### config.mk
export PLATFORM = asap7
export DESIGN_NAME = bank1_slot_table
export DESIGN_NICKNAME = d
export VERILOG_FILES = /design/src/rtl/dfx_seq_pkg.sv /design/src/rtl/bank1_slot_table_sat_counter.sv /design/src/rtl/bank1_slot_table.sv
export SDC_FILE = /design/constraint.sdc
export NUM_CORES = 1
export LEC_CHECK = 0
export ABC_AREA = 1
export BUFFER_PORTS_ARGS = -buffer_cell BUFx2_ASAP7_75t_R
export CAP_MARGIN = 25
export CORE_MARGIN = 1
export CORE_UTILIZATION = 45
export CORNER = BC
export CTS_CLUSTER_DIAMETER = 5
export DETAILED_ROUTE_END_ITERATION = 10
export GPL_TIMING_DRIVEN = 0
export PLACE_DENSITY_LB_ADDON = 0.3
export SLEW_MARGIN = 40
export SYNTH_ARGS = -nofsm -noshare
export SYNTH_HDL_FRONTEND = slang
export SYNTH_SLANG_ARGS = --single-unit
### constraint.sdc
# times in ps, capacitances in fF
create_clock -name clk -period 305 [get_ports clk]
set_clock_uncertainty 15 [all_clocks]
set_input_delay 30.5 -clock clk [delete_from_list [all_inputs] [get_ports clk]]
set_output_delay 30.5 -clock clk [all_outputs]
set_load 2 [all_outputs]
### src/rtl/dfx_seq_pkg.sv
// Shared definitions for the DFX sequencer slot table: status encodings,
// default field widths and the default slot count.
package dfx_seq_pkg;

  localparam int DEF_INDEX_WIDTH    = 2;
  localparam int DEF_ADDR_WIDTH     = 32;
  localparam int DEF_SIZE_WIDTH     = 26;
  localparam int DEF_STATUS_WIDTH   = 2;
  localparam int DEF_PROFILE_WIDTH  = 32;
  localparam int DEF_NUM_SLOTS      = 2 ** DEF_INDEX_WIDTH;

  typedef enum logic [1:0] {
    ST_IDLE  = 2'b00,
    ST_BUSY  = 2'b01,
    ST_DONE  = 2'b10,
    ST_ERROR = 2'b11
  } status_e;

  // Final status of a slot when the sequencer closes it; error dominates.
  function automatic status_e close_status(input logic err);
    if (err) begin
      return ST_ERROR;
    end else begin
      return ST_DONE;
    end
  endfunction

endpackage

### src/rtl/bank1_slot_table_sat_counter.sv
// Saturating up-counter with a synchronous parallel load.
// Load has priority over increment; the count sticks at all-ones.
module sat_counter #(
  parameter int WIDTH = 32
) (
  input  logic             clk,
  input  logic             rst_n,
  input  logic             load,
  input  logic [WIDTH-1:0] load_val,
  input  logic             inc,
  output logic [WIDTH-1:0] count
);

  logic [WIDTH-1:0] count_d;
  logic [WIDTH-1:0] count_q;

  // Next count: load, else saturating increment, else hold.
  always_comb begin
    count_d = count_q;
    if (load) begin
      count_d = load_val;
    end else if (inc && (count_q != {WIDTH{1'b1}})) begin
      count_d = count_q + {{(WIDTH-1){1'b0}}, 1'b1};
    end else begin
      count_d = count_q;
    end
  end

  // Count register.
  always_ff @(posedge clk or negedge rst_n) begin
    if (!rst_n) begin
      count_q <= {WIDTH{1'b0}};
    end else begin
      count_q <= count_d;
    end
  end

  assign count = count_q;

endmodule

### src/rtl/bank1_slot_table.sv
// Slot table: per-slot descriptor rows written by the host decoder strobes,
// registered host reads and sequencer loads, slot status tracking and
// cycle profiling of the active slot.
module bank1_slot_table
  import dfx_seq_pkg::*;
#(
  parameter int INDEX_WIDTH    = DEF_INDEX_WIDTH,
  parameter int SRC_ADDR_WIDTH = DEF_ADDR_WIDTH,
  parameter int DST_ADDR_WIDTH = DEF_ADDR_WIDTH,
  parameter int SRC_SIZE_WIDTH = DEF_SIZE_WIDTH,
  parameter int DST_SIZE_WIDTH = DEF_SIZE_WIDTH,
  parameter int STATUS_WIDTH   = DEF_STATUS_WIDTH,
  parameter int PROFILE_WIDTH  = DEF_PROFILE_WIDTH
) (
  input  logic                      clk,
  input  logic                      rst_n,
  input  logic [INDEX_WIDTH-1:0]    inp_index,
  input  logic [SRC_ADDR_WIDTH-1:0] inp_src_addr,
  input  logic [SRC_SIZE_WIDTH-1:0] inp_src_size,
  input  logic [DST_ADDR_WIDTH-1:0] inp_des_addr,
  input  logic [DST_SIZE_WIDTH-1:0] inp_des_size,
  input  logic [STATUS_WIDTH-1:0]   inp_status,
  input  logic [PROFILE_WIDTH-1:0]  inp_profile,
  input  logic                      set_src_addr,
  input  logic                      set_src_size,
  input  logic                      set_des_addr,
  input  logic                      set_des_size,
  input  logic                      set_status,
  input  logic                      set_profile,
  input  logic                      rd_req,
  input  logic [INDEX_WIDTH-1:0]    rd_index,
  output logic                      rd_valid,
  output logic [SRC_ADDR_WIDTH-1:0] rd_src_addr,
  output logic [SRC_SIZE_WIDTH-1:0] rd_src_size,
  output logic [DST_ADDR_WIDTH-1:0] rd_des_addr,
  output logic [DST_SIZE_WIDTH-1:0] rd_des_size,
  output logic [STATUS_WIDTH-1:0]   rd_status,
  output logic [PROFILE_WIDTH-1:0]  rd_profile,
  input  logic                      seq_load,
  input  logic [INDEX_WIDTH-1:0]    seq_index,
  output logic                      seq_load_valid,
  output logic [SRC_ADDR_WIDTH-1:0] seq_src_addr,
  output logic [SRC_SIZE_WIDTH-1:0] seq_src_size,
  output logic [DST_ADDR_WIDTH-1:0] seq_des_addr,
  output logic [DST_SIZE_WIDTH-1:0] seq_des_size,
  input  logic                      seq_start,
  input  logic                      seq_done,
  input  logic                      seq_error,
  output logic                      seq_busy_err
);

  localparam int NUM_SLOTS = 2 ** INDEX_WIDTH;

  // Row storage
  logic [SRC_ADDR_WIDTH-1:0] src_addr_q [NUM_SLOTS];
  logic [SRC_ADDR_WIDTH-1:0] src_addr_d [NUM_SLOTS];
  logic [SRC_SIZE_WIDTH-1:0] src_size_q [NUM_SLOTS];
  logic [SRC_SIZE_WIDTH-1:0] src_size_d [NUM_SLOTS];
  logic [DST_ADDR_WIDTH-1:0] des_addr_q [NUM_SLOTS];
  logic [DST_ADDR_WIDTH-1:0] des_addr_d [NUM_SLOTS];
  logic [DST_SIZE_WIDTH-1:0] des_size_q [NUM_SLOTS];
  logic [DST_SIZE_WIDTH-1:0] des_size_d [NUM_SLOTS];
  logic [STATUS_WIDTH-1:0]   status_q   [NUM_SLOTS];
  logic [STATUS_WIDTH-1:0]   status_d   [NUM_SLOTS];
  logic [PROFILE_WIDTH-1:0]  profile_s  [NUM_SLOTS];
  logic [PROFILE_WIDTH-1:0]  prof_val_s [NUM_SLOTS];
  logic [NUM_SLOTS-1:0]      prof_load_s;
  logic [NUM_SLOTS-1:0]      prof_inc_s;

  // Active-slot tracker
  logic                   active_q, active_d;
  logic [INDEX_WIDTH-1:0] active_idx_q, active_idx_d;
  logic                   busy_err_q, busy_err_d;
  logic                   close_s;
  logic                   start_ok_s;

  // Output registers
  logic                      rd_valid_q, rd_valid_d;
  logic [SRC_ADDR_WIDTH-1:0] rd_src_addr_q, rd_src_addr_d;
  logic [SRC_SIZE_WIDTH-1:0] rd_src_size_q, rd_src_size_d;
  logic [DST_ADDR_WIDTH-1:0] rd_des_addr_q, rd_des_addr_d;
  logic [DST_SIZE_WIDTH-1:0] rd_des_size_q, rd_des_size_d;
  logic [STATUS_WIDTH-1:0]   rd_status_q, rd_status_d;
  logic [PROFILE_WIDTH-1:0]  rd_profile_q, rd_profile_d;
  logic                      ld_valid_q, ld_valid_d;
  logic [SRC_ADDR_WIDTH-1:0] ld_src_addr_q, ld_src_addr_d;
  logic [SRC_SIZE_WIDTH-1:0] ld_src_size_q, ld_src_size_d;
  logic [DST_ADDR_WIDTH-1:0] ld_des_addr_q, ld_des_addr_d;
  logic [DST_SIZE_WIDTH-1:0] ld_des_size_q, ld_des_size_d;

  // Tracker: a close in the same cycle frees the table for a new start.
  always_comb begin
    close_s      = active_q && (seq_done || seq_error);
    start_ok_s   = seq_start && (!active_q || close_s);
    busy_err_d   = seq_start && active_q && !close_s;
    active_d     = active_q;
    active_idx_d = active_idx_q;
    if (start_ok_s) begin
      active_d     = 1'b1;
      active_idx_d = seq_index;
    end else if (close_s) begin
      active_d     = 1'b0;
      active_idx_d = active_idx_q;
    end else begin
      active_d     = active_q;
      active_idx_d = active_idx_q;
    end
  end

  // Row updates: host strobes, then sequencer status transitions on top.
  always_comb begin
    for (int i = 0; i < NUM_SLOTS; i++) begin
      src_addr_d[i] = src_addr_q[i];
      src_size_d[i] = src_size_q[i];
      des_addr_d[i] = des_addr_q[i];
      des_size_d[i] = des_size_q[i];
      status_d[i]   = status_q[i];
      if (inp_index == INDEX_WIDTH'(i)) begin
        if (set_src_addr) src_addr_d[i] = inp_src_addr; else src_addr_d[i] = src_addr_q[i];
        if (set_src_size) src_size_d[i] = inp_src_size; else src_size_d[i] = src_size_q[i];
        if (set_des_addr) des_addr_d[i] = inp_des_addr; else des_addr_d[i] = des_addr_q[i];
        if (set_des_size) des_size_d[i] = inp_des_size; else des_size_d[i] = des_size_q[i];
        if (set_status)   status_d[i]   = inp_status;   else status_d[i]   = status_q[i];
      end else begin
        status_d[i] = status_q[i];
      end
      // Close before start so a same-row close+start ends up BUSY.
      if (close_s && (active_idx_q == INDEX_WIDTH'(i))) begin
        status_d[i] = STATUS_WIDTH'(close_status(seq_error));
      end else begin
        status_d[i] = status_d[i];
      end
      if (start_ok_s && (seq_index == INDEX_WIDTH'(i))) begin
        status_d[i] = STATUS_WIDTH'(ST_BUSY);
      end else begin
        status_d[i] = status_d[i];
      end
    end
  end

  // Profile control: host load beats the start-time clear; counting follows the active slot.
  always_comb begin
    for (int i = 0; i < NUM_SLOTS; i++) begin
      prof_load_s[i] = 1'b0;
      prof_val_s[i]  = {PROFILE_WIDTH{1'b0}};
      if (set_profile && (inp_index == INDEX_WIDTH'(i))) begin
        prof_load_s[i] = 1'b1;
        prof_val_s[i]  = inp_profile;
      end else if (start_ok_s && (seq_index == INDEX_WIDTH'(i))) begin
        prof_load_s[i] = 1'b1;
        prof_val_s[i]  = {PROFILE_WIDTH{1'b0}};
      end else begin
        prof_load_s[i] = 1'b0;
        prof_val_s[i]  = {PROFILE_WIDTH{1'b0}};
      end
      prof_inc_s[i] = active_q && (active_idx_q == INDEX_WIDTH'(i));
    end
  end

  for (genvar g = 0; g < NUM_SLOTS; g++) begin : g_prof
    sat_counter #(.WIDTH(PROFILE_WIDTH)) u_prof (
      .clk      (clk),
      .rst_n    (rst_n),
      .load     (prof_load_s[g]),
      .load_val (prof_val_s[g]),
      .inc      (prof_inc_s[g]),
      .count    (profile_s[g])
    );
  end

  // Read and load muxes: snapshot the pre-edge row, hold data when idle.
  always_comb begin
    rd_valid_d    = rd_req;
    rd_src_addr_d = rd_src_addr_q;
    rd_src_size_d = rd_src_size_q;
    rd_des_addr_d = rd_des_addr_q;
    rd_des_size_d = rd_des_size_q;
    rd_status_d   = rd_status_q;
    rd_profile_d  = rd_profile_q;
    if (rd_req) begin
      rd_src_addr_d = src_addr_q[rd_index];
      rd_src_size_d = src_size_q[rd_index];
      rd_des_addr_d = des_addr_q[rd_index];
      rd_des_size_d = des_size_q[rd_index];
      rd_status_d   = status_q[rd_index];
      rd_profile_d  = profile_s[rd_index];
    end else begin
      rd_status_d   = rd_status_q;
    end
    ld_valid_d    = seq_load;
    ld_src_addr_d = ld_src_addr_q;
    ld_src_size_d = ld_src_size_q;
    ld_des_addr_d = ld_des_addr_q;
    ld_des_size_d = ld_des_size_q;
    if (seq_load) begin
      ld_src_addr_d = src_addr_q[seq_index];
      ld_src_size_d = src_size_q[seq_index];
      ld_des_addr_d = des_addr_q[seq_index];
      ld_des_size_d = des_size_q[seq_index];
    end else begin
      ld_src_addr_d = ld_src_addr_q;
    end
  end

  // Row storage and tracker registers.
  always_ff @(posedge clk or negedge rst_n) begin
    if (!rst_n) begin
      for (int i = 0; i < NUM_SLOTS; i++) begin
        src_addr_q[i] <= {SRC_ADDR_WIDTH{1'b0}};
        src_size_q[i] <= {SRC_SIZE_WIDTH{1'b0}};
        des_addr_q[i] <= {DST_ADDR_WIDTH{1'b0}};
        des_size_q[i] <= {DST_SIZE_WIDTH{1'b0}};
        status_q[i]   <= {STATUS_WIDTH{1'b0}};
      end
      active_q     <= 1'b0;
      active_idx_q <= {INDEX_WIDTH{1'b0}};
      busy_err_q   <= 1'b0;
    end else begin
      src_addr_q   <= src_addr_d;
      src_size_q   <= src_size_d;
      des_addr_q   <= des_addr_d;
      des_size_q   <= des_size_d;
      status_q     <= status_d;
      active_q     <= active_d;
      active_idx_q <= active_idx_d;
      busy_err_q   <= busy_err_d;
    end
  end

  // Read and load output registers.
  always_ff @(posedge clk or negedge rst_n) begin
    if (!rst_n) begin
      rd_valid_q    <= 1'b0;
      rd_src_addr_q <= {SRC_ADDR_WIDTH{1'b0}};
      rd_src_size_q <= {SRC_SIZE_WIDTH{1'b0}};
      rd_des_addr_q <= {DST_ADDR_WIDTH{1'b0}};
      rd_des_size_q <= {DST_SIZE_WIDTH{1'b0}};
      rd_status_q   <= {STATUS_WIDTH{1'b0}};
      rd_profile_q  <= {PROFILE_WIDTH{1'b0}};
      ld_valid_q    <= 1'b0;
      ld_src_addr_q <= {SRC_ADDR_WIDTH{1'b0}};
      ld_src_size_q <= {SRC_SIZE_WIDTH{1'b0}};
      ld_des_addr_q <= {DST_ADDR_WIDTH{1'b0}};
      ld_des_size_q <= {DST_SIZE_WIDTH{1'b0}};
    end else begin
      rd_valid_q    <= rd_valid_d;
      rd_src_addr_q <= rd_src_addr_d;
      rd_src_size_q <= rd_src_size_d;
      rd_des_addr_q <= rd_des_addr_d;
      rd_des_size_q <= rd_des_size_d;
      rd_status_q   <= rd_status_d;
      rd_profile_q  <= rd_profile_d;
      ld_valid_q    <= ld_valid_d;
      ld_src_addr_q <= ld_src_addr_d;
      ld_src_size_q <= ld_src_size_d;
      ld_des_addr_q <= ld_des_addr_d;
      ld_des_size_q <= ld_des_size_d;
    end
  end

  assign rd_valid       = rd_valid_q;
  assign rd_src_addr    = rd_src_addr_q;
  assign rd_src_size    = rd_src_size_q;
  assign rd_des_addr    = rd_des_addr_q;
  assign rd_des_size    = rd_des_size_q;
  assign rd_status      = rd_status_q;
  assign rd_profile     = rd_profile_q;
  assign seq_load_valid = ld_valid_q;
  assign seq_src_addr   = ld_src_addr_q;
  assign seq_src_size   = ld_src_size_q;
  assign seq_des_addr   = ld_des_addr_q;
  assign seq_des_size   = ld_des_size_q;
  assign seq_busy_err   = busy_err_q;

endmodule
---- After elaboration in Yosys (flattened, before gate mapping) ----
Cells that the tools add are included.
operators by class
  equal/unequal tests ..................... 13
  shifts and indexed selects .............. 0
  div/mod/pow operators ................... 0
  muxes and demuxes ....................... 66
  $mul .................................... 0
  reduce and logical (&&, ||, !) cells .... 64
  $lt $le $gt $ge ......................... 2
  bitwise gates (word level) .............. 2
  add/sub/neg operators ................... 4
operator list
  kind                   count
  $mux 32                22
  $bmux 32 s2            5
  $bmux 26 s2            4
  $mux 26                8
  $add 32x1->32 const B  4
  $ne 32x32->1 const B   4
  $reduce_and 2->1       20
  $mux 2                 15
  $logic_and 1x1->1      24
  $reduce_bool 3->1      8
  $eq 2x2->1 const B     6
  $mux 1                 11
  $reduce_bool 2->1      5
  $eq 2x1->1 const B     3
  $ge 3x3->1 const B     2
  $logic_not 2->1        3
  $not 2->3              2
  $bmux 2 s2             1
  $logic_not 1->1        2
  $logic_or 1x1->1       2
storage, ports and cells
  memories ................................ 0
  bits in read-only memories .............. 0
  memory bits (writable) .................. 0
  flip-flop bits (word level) ............. 872
  bits in latches ......................... 0
  word-level logic and storage cells ...... 190
  output and inout port bits .............. 269
  input port bits ......................... 169

---- Logic depth before layout (Yosys ltp) ----
Gate-level depths: netlist of the first run.
  depth after elaboration ................. 8
  mapped depth ............................ 11
  mapped depth without buffers ............ 9

---- Cells and area by module ----
From an unflattened synthesis of the first run, not the netlist that was laid out.
unflattened totals
  cell total of the unflattened synthesis .. 5,954
  area total of the unflattened synthesis .. 790.323 µm²
by module, submodules not included
  module                               seq. area each (µm²)  area an instance (µm²)  times used  cells an instance
  bank1_slot_table                     282.036               612.331                 1           4,465
  sat_counter at g_prof[0].u_prof ...  12.131                44.950                  3           376
  sat_counter at g_prof[3].u_prof      12.131                43.142                  1           361

---- Worst setup path before layout of the first run ----
Ideal clock, no wire load.
  path type ............................... reg2reg
  start ................................... register g_prof[1].u_prof.count_q[0]
  end ..................................... register g_prof[1].u_prof.count_q[10]
  buffers on the path ..................... 1
  arrival time ............................ 223.2 ps
  library setup time ...................... 15.0 ps
  clock period less this slack ............ 253.3 ps
  required time ........................... 275.0 ps
  slack ................................... 51.7 ps
  stages on the path, launching flop included .. 10
  cell sequence ........................... DFFASRHQNx1 -> NOR2x2 -> NAND2x1 -> NOR2x2 -> NAND2x1 -> NOR3x1 -> OAI21x1 -> BUFx6f -> NAND2x1 -> NAND2x1
between the ends
  longest elaborated chain between the ends .. 3
  elaborated cells on any way between the ends .. 6
  classes of those cells .................. add/sub: 1; eq/ne: 1; mux: 2; reduce/logical: 2
RTL lines
  element                                        line                                                                    text
  start, declared                                bank1_slot_table_sat_counter.sv:15                                      logic [WIDTH-1:0] count_q;
  start signal, assigned                         bank1_slot_table_sat_counter.sv:32                                      count_q <= {WIDTH{1'b0}};
  start signal, assigned                         bank1_slot_table_sat_counter.sv:34                                      count_q <= count_d;
  $add 32x1->32 or $ne 32x32->1 (tied branches)  bank1_slot_table_sat_counter.sv:23, bank1_slot_table_sat_counter.sv:22
  $mux 32 or $logic_and 1x1->1 (tied branches)   bank1_slot_table_sat_counter.sv:22                                      end else if (inc && (count_q != {WIDTH{1'b1}})) begin
  $mux 32 or $reduce_bool 2->1 (tied branches)   -
Several ways; a longest one is shown, not always the timed one. The select of a mux whose other input is x is not followed.
A chain may end at the register's enable or synchronous reset.

---- Worst setup path after layout of the first run ----
  start ................................... register g_prof[0].u_prof.count_q[0]
  end ..................................... register g_prof[0].u_prof.count_q[18]
between the ends
  longest elaborated chain between the ends .. 3
  elaborated cells on any way between the ends .. 6
  classes of those cells .................. add/sub: 1; eq/ne: 1; mux: 2; reduce/logical: 2
RTL lines
  element                                        line
  start, declared                                bank1_slot_table_sat_counter.sv:15
  start signal, assigned                         bank1_slot_table_sat_counter.sv:32
  start signal, assigned                         bank1_slot_table_sat_counter.sv:34
  $add 32x1->32 or $ne 32x32->1 (tied branches)  bank1_slot_table_sat_counter.sv:23, bank1_slot_table_sat_counter.sv:22
  $mux 32 or $logic_and 1x1->1 (tied branches)   bank1_slot_table_sat_counter.sv:22
  $mux 32 or $reduce_bool 2->1 (tied branches)   -
Several ways; a longest one is shown, not always the timed one. The select of a mux whose other input is x is not followed.

==> results of run 1 <==
==> worst paths after layout <==
path | depth (start not counted) | startpoint | slack, ps | endpoint
worst min-delay path | 8 | inp_profile[13] | 10 | g_prof[0].u_prof.count[13]
min in group asynchronous | 8 | rst_n | 12 | src_size_q[62]
worst min register to register | 2 | seq_src_size[12] | 33 | seq_src_size[12]
max in group asynchronous | 11 | rst_n | 35 | g_prof[2].u_prof.count[20]
worst max-delay path | 9 | g_prof[0].u_prof.count[0] | 9 | g_prof[0].u_prof.count[18]
worst max register to register | 9 | g_prof[0].u_prof.count[0] | 9 | g_prof[0].u_prof.count[18]
==> layout by cell type (no fill, tap or decap), types with 172 or more instances in the layout <==
cell type    Yosys  layout
DFFASRHQNx1    872     872
OA211x2        189     189
OAI21x1        172     172
TIEHIx1          1     872
NAND2x1        726     723
AO21x1         680     680
NOR2x1         626     626
BUFx2          376    1917
OA21x2        1029    1029
INVx1          996     995
==> logic make-up (layout without fill, tap and decap cells) <==
family / Yosys count / count (layout) / share of synthesized area
AOI/OAI and AO/OA: 2193 / 2193 / 0.2858
xor gates and xnor gates: 38 / 38 / 0.007851
other: 1 / 872 / 0.00005635
DFF: 872 / 872 / 0.4258
and+or+nand+nor: 1565 / 1565 / 0.1863
buffers and inverters: 1393 / 3196 / 0.09414
==> per-stage QoR <==
stage	instances	setup TNS (ps)
4_1_cts	9112	0
3_5_place_dp	7758	0
2_1_floorplan	6933	0
5_1_grt	9119	0
3_3_place_gp	7746	-759086
6_report	9119	0
==> final cells by class <==
| cell class | instances | area share |
|---|---|---|
| clock buffers | 209 | 0.05828 |
| well taps | 383 | 0.01110 |
| inverters | 998 | 0.04342 |
| flip-flops and latches | 872 | 0.3284 |
| repair buffers | 1546 | 0.1156 |
| multi-input cells | 3796 | 0.3704 |
| plain buffers | 395 | 0.02921 |
| tie cells | 872 | 0.03790 |
| clock inverters | 48 | 0.005679 |
==> sequential cells by signal, indices dropped and copies added (netlist names), 26 cells and up <==
name,cells
des_addr_q,128
des_size_q,104
g_prof.u_prof.count,128
rd_des_addr,32
rd_des_size,26
rd_profile,32
rd_src_addr,32
rd_src_size,26
seq_des_addr,32
seq_des_size,26
seq_src_addr,32
seq_src_size,26
src_addr_q,128
src_size_q,104
==> metal layers <==
metal | vias to the layer above | track usage | share of wire
M1 | 23740 | - | -
M2 | 36750 | 0.3379 | 0.32
M3 | 5674 | 0.3182 | 0.50
M4 | 789 | 0.05260 | 0.15
M5 | 18 | 0.03785 | 0.037
M6 | 6 | 0.0001617 | 0.00041
M7 | - | 0.0004357 | 0.00045
==> report_power, final <==
group / switching [mW] / internal [mW]
sequential: 0.497 / 4.53
clock: 2.47 / 5.47
combinational: 2.52 / 2.24
==> what timing repair did <==
item                                    CTS  global route
endpoints found under the hold margin  1015             9
setup endpoints to repair                 0            39
hold buffers                           1097             2
gates resized for setup                   0             4
setup buffers                             0             3
==> tightest hold or removal path, cell delays in order <==
cell,delay (ps)
BUFx2,10
BUFx2,12
BUFx2,12
BUFx2,12
BUFx2,12
BUFx2,20
AOI22x1,12
OAI21x1,7
==> flow_summary.toml, run 1 <==
[sta]
timing.fmax_mhz = 3381
min_period_over_period = 0.9698
setup_ws_ps = 9.207
worst_pin_slew_ps = 210.2
hold_slack_ps = 10.29
slew_violations = 0
fin_crit_ps = 295.8
rsz0062_at_grt = "no"
finalHoldViolCount = 0
setup_viol = 0
slew_headroom = 0.3431

[critical_path]
crit_family = "simple AND/OR/NAND/NOR gates"
path_cells = "NOR2x1 -> NAND2x2 -> NOR2x2 -> NAND2x2 -> NOR3x1 -> OAI21x1 -> BUFx3 -> NAND2x1 -> NAND2x1"
cp-start-kind = "register"
crit_buf_inv = 1
endpoint_kind = "register"
path_max_fanout = 10
max_stage_delay_ps = 49
critPathKind = "register to register"
crit_required_ps = 362
arrival_ps = 353
cpMaxStageDelayCell = "DFFASRHQNx1"

[floorplanning]
rows = 153
dieArea_um2 = 1895
design.core.area_um2 = 1713
fp.dieH_um = 43.53
ios = 438
die_w_um = 43.53
start_util = 0.4531

[pwr]
powerDensity_nw_per_um2 = 17610
p_leak_nw = 513.9
finalPower_mw = 17.73
ir_drop_mv = 9.402

[drt]
ant_nets = 0
m2_length_um = 7803
wl_m4_um = 3661
drt_iter0_drc = 1420
wl_per_cell_um = 2.696
wl_um = 24580
drc = 0
dr.pass1.iters = 5
dr_wl_m3_um = 12180
route.vias.total = 66980
routed_via_density = 7.345

[cts]
htreeDepth = 4
clk_pin_slew_ps = 8
cts_buffers = 145
cts.path.max_buffers = 3
cts_sinks = 872
cts_tree = "done"
clock_latency_ps = 96
root_buffer = "BUFx8"

[run]
max-cap-violations = 0

[grt]
grt_max_degree = 82
grt_first_pass_wirelength_um = 35640
grt_overflow = 0
grt_use_total = 0.1524
grt_pass1_vias = 60050

[synthesis]
synth_area_leaders = "DFFASRHQNx1 43%, OA21x2 14%, NAND2x1 8.2%"
synth-main-ff-cell = "DFFASRHQNx1"
synth_area_um2 = 776.2
ys_async_sr_fraction = 1.000
ys_ff_latch = 872
synth.largest_area_cell = "DFFASRHQNx1"
yosysTopAreaCellShare = 0.4258
ys_seq_area_frac = 0.4258
synth_common_cells = "1,029 x OA21x2, 996 x INVx1, 872 x DFFASRHQNx1"
avgSynthCellArea_um2 = 0.1280
yosysMostFrequentCell = "OA21x2"
syn_inst = 6062
yosysWarnings = 1
ys_types = 28

[outcome]
outcome = "complete, no violations"

[layout]
drive_gt1_frac = 0.4022
finalInstanceArea_um2 = 1006
multiInputGateArea_um2 = 372.7
final-seq-area_um2 = 330.6
fillers = 8674
nets = 8795
area_growth_pct = 29.66
diodes = 0
final_util = 0.5875

[placement]
dpl_cell_area_um2 = 860.8
pre_cts_slack_ps = 0.9955
hpwlAfterDp_um = 17740
port-buffer-count = 430
place.gp.congestion = 0.6402

[hold_path]
hold_path_class = "input pin to register"
No activity file was read; power rests on OpenSTA's default activity.
==> run 2, diff against run 1 <==
==> constraint.sdc (replaced) <==
# times in ps, capacitances in fF
create_clock -name clk -period 280 [get_ports clk]
set_clock_uncertainty 15 [all_clocks]
set_input_delay 28 -clock clk [delete_from_list [all_inputs] [get_ports clk]]
set_output_delay 28 -clock clk [all_outputs]
set_load 2 [all_outputs]
==> run 2 against run 1 <==
Effect of this change:
- final cell count up 0.66%
- clock power up 8.9%
- non-clock buffer count up 60
- register-to-register slack worse by 5 ps
- cell area up 0.49%
- first-iteration DRC count unchanged
- die area unchanged
- worst hold slack worse by 0.43 ps
- the flow now finishes with violations (negative setup slack)
- flip-flop and latch count unchanged
==> flow_summary.toml, run 2 (same netlist as run 1, synthesis figures left out) <==
[grt]
grt_pass1_vias = 60280
grt_use_total = 0.1532
grt_max_degree = 82
grt_first_pass_wirelength_um = 35820
grt_overflow = 0

[floorplanning]
dieArea_um2 = 1895
start_util = 0.4531
die_w_um = 43.53
ios = 438
rows = 153
design.core.area_um2 = 1713
fp.dieH_um = 43.53

[sta]
slew_headroom = 0.3021
setup_viol = 6
setup_ws_ps = -1.575
hold_slack_ps = 9.855
timing.fmax_mhz = 3551
min_period_over_period = 1.006
worst_pin_slew_ps = 223.3
finalSetupTns_ps = -5.626
finalHoldViolCount = 0
slew_violations = 0
fin_crit_ps = 281.6
rsz0062_at_grt = "yes"

[critical_path]
max_stage_delay_ps = 40
arrival_ps = 371
cpMaxStageDelayCell = "BUFx16f"
crit_required_ps = 370
endpoint_kind = "asynchronous set/reset pin"
path_max_fanout = 78
path_cells = "BUFx2 -> BUFx2 -> BUFx2 -> BUFx2 -> BUFx8 -> BUFx2 -> BUFx2 -> BUFx16f -> BUFx16f -> BUFx16f -> BUFx16f"
critPathKind = "input pin to asynchronous set/reset pin"
crit_buf_inv = 11
cp_common_cell = "BUFx2"
crit_family = "buffers and inverters"
cp-start-kind = "input pin"

[layout]
mostFrequentLayoutCells = "1,958 x BUFx2, 1,029 x OA21x2, 995 x INVx1"
multiInputGateArea_um2 = 372.9
fillers = 8637
area_growth_pct = 30.29
layout_commonest_cell = "BUFx2"
drive_gt1_frac = 0.4067
diodes = 0
nets = 8855
final_util = 0.5903
final-seq-area_um2 = 330.6

[cts]
cts_buffers = 145
cts_sinks = 872
cts.path.max_buffers = 3
clock_latency_ps = 94
root_buffer = "BUFx8"
cts_tree = "done"
clk_pin_slew_ps = 8
htreeDepth = 4

[hold_path]
hold_path_class = "input pin to asynchronous set/reset pin"

[outcome]
outcome = "finished with violations"
violations = "negative setup slack"

[placement]
hpwlAfterDp_um = 17740
pre_cts_slack_ps = -21.50
port-buffer-count = 430
place.gp.congestion = 0.6402

[pwr]
ir_drop_mv = 10.19
finalPower_mw = 19.35
powerDensity_nw_per_um2 = 19140
p_leak_nw = 518.0

[drt]
wl_um = 24730
wl_per_cell_um = 2.694
ant_nets = 0
drc = 0
routed_via_density = 7.338
drt_iter0_drc = 1420
dr.pass1.iters = 6
route.vias.total = 67350

[run]
max-cap-violations = 0
==> run 2: cell count changes in the layout (fill, tap and decap cells not counted) <==
cell     change
BUFx2       +41
BUFx3       +17
NAND2x1      -3
NAND2x2      +3
BUFx4f       +1
BUFx6f       +1
INVx2        -1
INVx3        +1
==> run 2: report_power, final <==
part | switching, mW | leakage (nW) | internal [mW]
registers | 0.537 | 99.3 | 4.93
logic | 2.77 | 356 | 2.47
clock network | 2.69 | 62.2 | 5.96
total | 6.00 | 518 | 13.4
==> run 2: metrics by stage <==
| stage | area, um^2 | instances |
|---|---|---|
| after global routing | 1011 | 9179 |
| after detailed placement | 860.8 | 7758 |
| after global placement | 856.9 | 7746 |
| after CTS | 1009 | 9163 |
| after floorplan | 814.3 | 6933 |
| final | 1011 | 9179 |
==> run 2: path summary, 6_finish.rpt <==
check,slack (ps),depth (start not counted),end,startpoint
worst max-delay path,-2,11,g_prof[2].u_prof.count[20],rst_n
worst max register to register,4,9,g_prof[3].u_prof.count[2],g_prof[3].u_prof.count[13]
worst min register to register,33,2,seq_src_size[12],seq_src_size[12]
min in group clk,11,8,des_addr_q[98],inp_des_addr[2]
max in group clk,4,9,g_prof[3].u_prof.count[2],g_prof[3].u_prof.count[13]
worst min-delay path,10,8,src_size_q[62],rst_n
==> run 2: what timing repair did <==
item,CTS,global route
cloned,0,0
setup buffers,8,12
resized for setup,5,6
hold buffers,1140,2
hold endpoints to repair,1061,9
pin swaps,5,0
setup endpoints to repair,104,62
==> run 2: cell type report <==
class	count	area share
multi-input combinational	3796	0.3687
clock inverter	48	0.005651
inverter	998	0.04322
sequential	872	0.3268
clock buffer	209	0.05800
buffer	395	0.02912
tap	383	0.01104
tie	872	0.03771
timing repair buffer	1606	0.1197
==> run 2: metal layers <==
layer	global-route usage	vias to the layer above	wire (um)
M1	-	23860	-
M2	0.3386	36920	7751
M3	0.3207	5786	12270
M4	0.05292	763	3754
M5	0.03812	18	926
M6	0.0001617	6	11
M7	0.0004357	-	11
==> run 2: worst min-delay path, delay by kind of cell <==
kind	cells	cell delay, ps
buffers and inverters	8	108
==> run 3, diff against run 2 <==
--- a/config.mk
+++ b/config.mk
@@ -8,6 +8,7 @@
 export ABC_AREA = 1
 export BUFFER_PORTS_ARGS = -buffer_cell BUFx2_ASAP7_75t_R
 export CAP_MARGIN = 25
+export CORE_ASPECT_RATIO = 1.2
 export CORE_MARGIN = 1
 export CORE_UTILIZATION = 45
 export CORNER = BC
==> run 3 against run 2 <==
Effect of this change:
- sequential share of layout area is 0.25 points lower
- highest routed layer unchanged
- clock power grew 15%
- setup slack better by 2.9 ps
- global-route usage is 0.26 points higher
- wire length up 2.8%
- sequential power is essentially flat
- register-to-register slack worse by 3 ps
- flip-flop and latch count did not move
- utilization up 0.33 points
- count of clock-buffer cells in the layout fell by 35
- largest power group unchanged
- the run now ends clean
==> flow_summary.toml, run 3 (same netlist as run 1, synthesis figures left out) <==
[layout]
final_util = 0.5936
nets = 8780
fillers = 8733
area_growth_pct = 31.30
layoutNonFillerInstCount = 9139
diodes = 0
drive_gt1_frac = 0.4011
finalInstanceArea_um2 = 1019
mostFrequentLayoutCells = "1,903 x BUFx2, 1,029 x OA21x2, 995 x INVx1"
layout_commonest_cell = "BUFx2"

[drt]
m2_length_um = 7860
dr.pass1.iters = 7
wl_per_cell_um = 2.782
drc = 0
wl_m4_um = 3440
drt_iter0_drc = 1450
dr_wl_m3_um = 12880
routed_via_density = 7.402
wl_um = 25420
ant_nets = 0
route.vias.total = 67650

[sta]
hold_slack_ps = 14.37
finalSetupTns_ps = 0
setup_viol = 0
min_period_over_period = 0.9952
timing.fmax_mhz = 3589
finalHoldViolCount = 0
setup_ws_ps = 1.337
slew_violations = 0
worst_pin_slew_ps = 198.2
slew_headroom = 0.3806
fin_crit_ps = 278.7

[floorplanning]
die_w_um = 39.91
dieArea_um2 = 1896
design.core.area_um2 = 1717
start_util = 0.4521
rows = 168
ios = 438
fp.dieH_um = 47.50

[grt]
grt_overflow = 0
grt_max_degree = 76
grt_use_total = 0.1558
grt_pass1_vias = 60150
grt_first_pass_wirelength_um = 36370

[critical_path]
endpoint_kind = "register"
critPathKind = "register to register"
cpMaxStageDelayCell = "DFFASRHQNx1"
arrival_ps = 333
max_stage_delay_ps = 59
path_max_fanout = 5
path_cells = "NOR2x1 -> NAND2x1 -> NOR2x1 -> NAND2x2 -> NOR3x1 -> OAI21x1 -> BUFx3 -> NAND2x1 -> BUFx2 -> NAND2x1"
crit_required_ps = 334
cp_common_cell = "NAND2x1"
cp-start-kind = "register"

[placement]
placed_cells = 7797
place.gp.congestion = 0.6201
hpwlAfterDp_um = 17680
dpl_cell_area_um2 = 862.2
pre_cts_slack_ps = -13.22
port-buffer-count = 430

[cts]
clk_pin_slew_ps = 9
cts.path.max_buffers = 3
cts_tree = "done"
cts_buffers = 131
cts_sinks = 872
htreeDepth = 4
clock_latency_ps = 88
root_buffer = "BUFx16f"

[hold_path]
hold_path_class = "input pin to register"

[outcome]
outcome = "complete, no violations"

[pwr]
p_leak_nw = 526.1
finalPower_mw = 20.64
powerDensity_nw_per_um2 = 20250
ir_drop_mv = 14.12

[run]
max-cap-violations = 0
[run 3: layout make-up]
class                           instances  area, um^2  share of cell area
Clock inverter                         66       9.987            0.009799
Inverter                              998       43.70             0.04287
Sequential cell                       872       330.6              0.3243
Tie cell                              872       38.14             0.03742
Clock buffer                          174       65.81             0.06457
Timing Repair Buffer                 1545       116.5              0.1143
Multi-Input combinational cell       3796       372.8              0.3658
Tap cell                              421       12.28             0.01204
Buffer                                395       29.42             0.02887
[run 3: report_power, final]
group	internal, mW	total, mW	switching (mW)
registers	4.92	5.46	0.547
clock network	7.22	9.98	2.76
logic	2.44	5.20	2.76
[run 3: critical path: cells and delay by family, from the launching register on]
family	cells	cell delay, ps
AOI/OAI and AO/OA	1	28
DFF	1	59
and+or+nand+nor	7	117
buffers and inverters	2	37
[run 3: per-layer routing]
metal  GRT usage  vias up  share of wire
M7      0.001045        -        0.00075
M6     0.0002591       12        0.00055
M5       0.04849       24          0.048
M4       0.04575      822           0.14
M3        0.3311     5599           0.51
M2        0.3352    37480           0.31
M1             -    23710              -
[run 3: final timing paths]
kind	slack, ps	depth (start not counted)	from	to
hold reg to reg	33	2	rd_des_addr[13]	rd_des_addr[13]
max in group asynchronous	16	11	rst_n	g_prof[2].u_prof.count[25]
setup / recovery	1	10	g_prof[2].u_prof.count[13]	g_prof[2].u_prof.count[18]
setup reg to reg	1	10	g_prof[2].u_prof.count[13]	g_prof[2].u_prof.count[18]
hold / removal	14	8	inp_src_size[14]	src_size_q[92]
min in group asynchronous	16	8	rst_n	seq_src_size[17]
[run 3: what timing repair did]
| action | in CTS | in global routing |
|---|---|---|
| hold endpoints to repair | 1059 | 87 |
| cloned | 0 | 0 |
| hold buffers | 1078 | 9 |
| pin swaps | 3 | 3 |
| gates resized for setup | 4 | 2 |
| setup endpoints to repair | 101 | 136 |
| setup buffers | 3 | 11 |
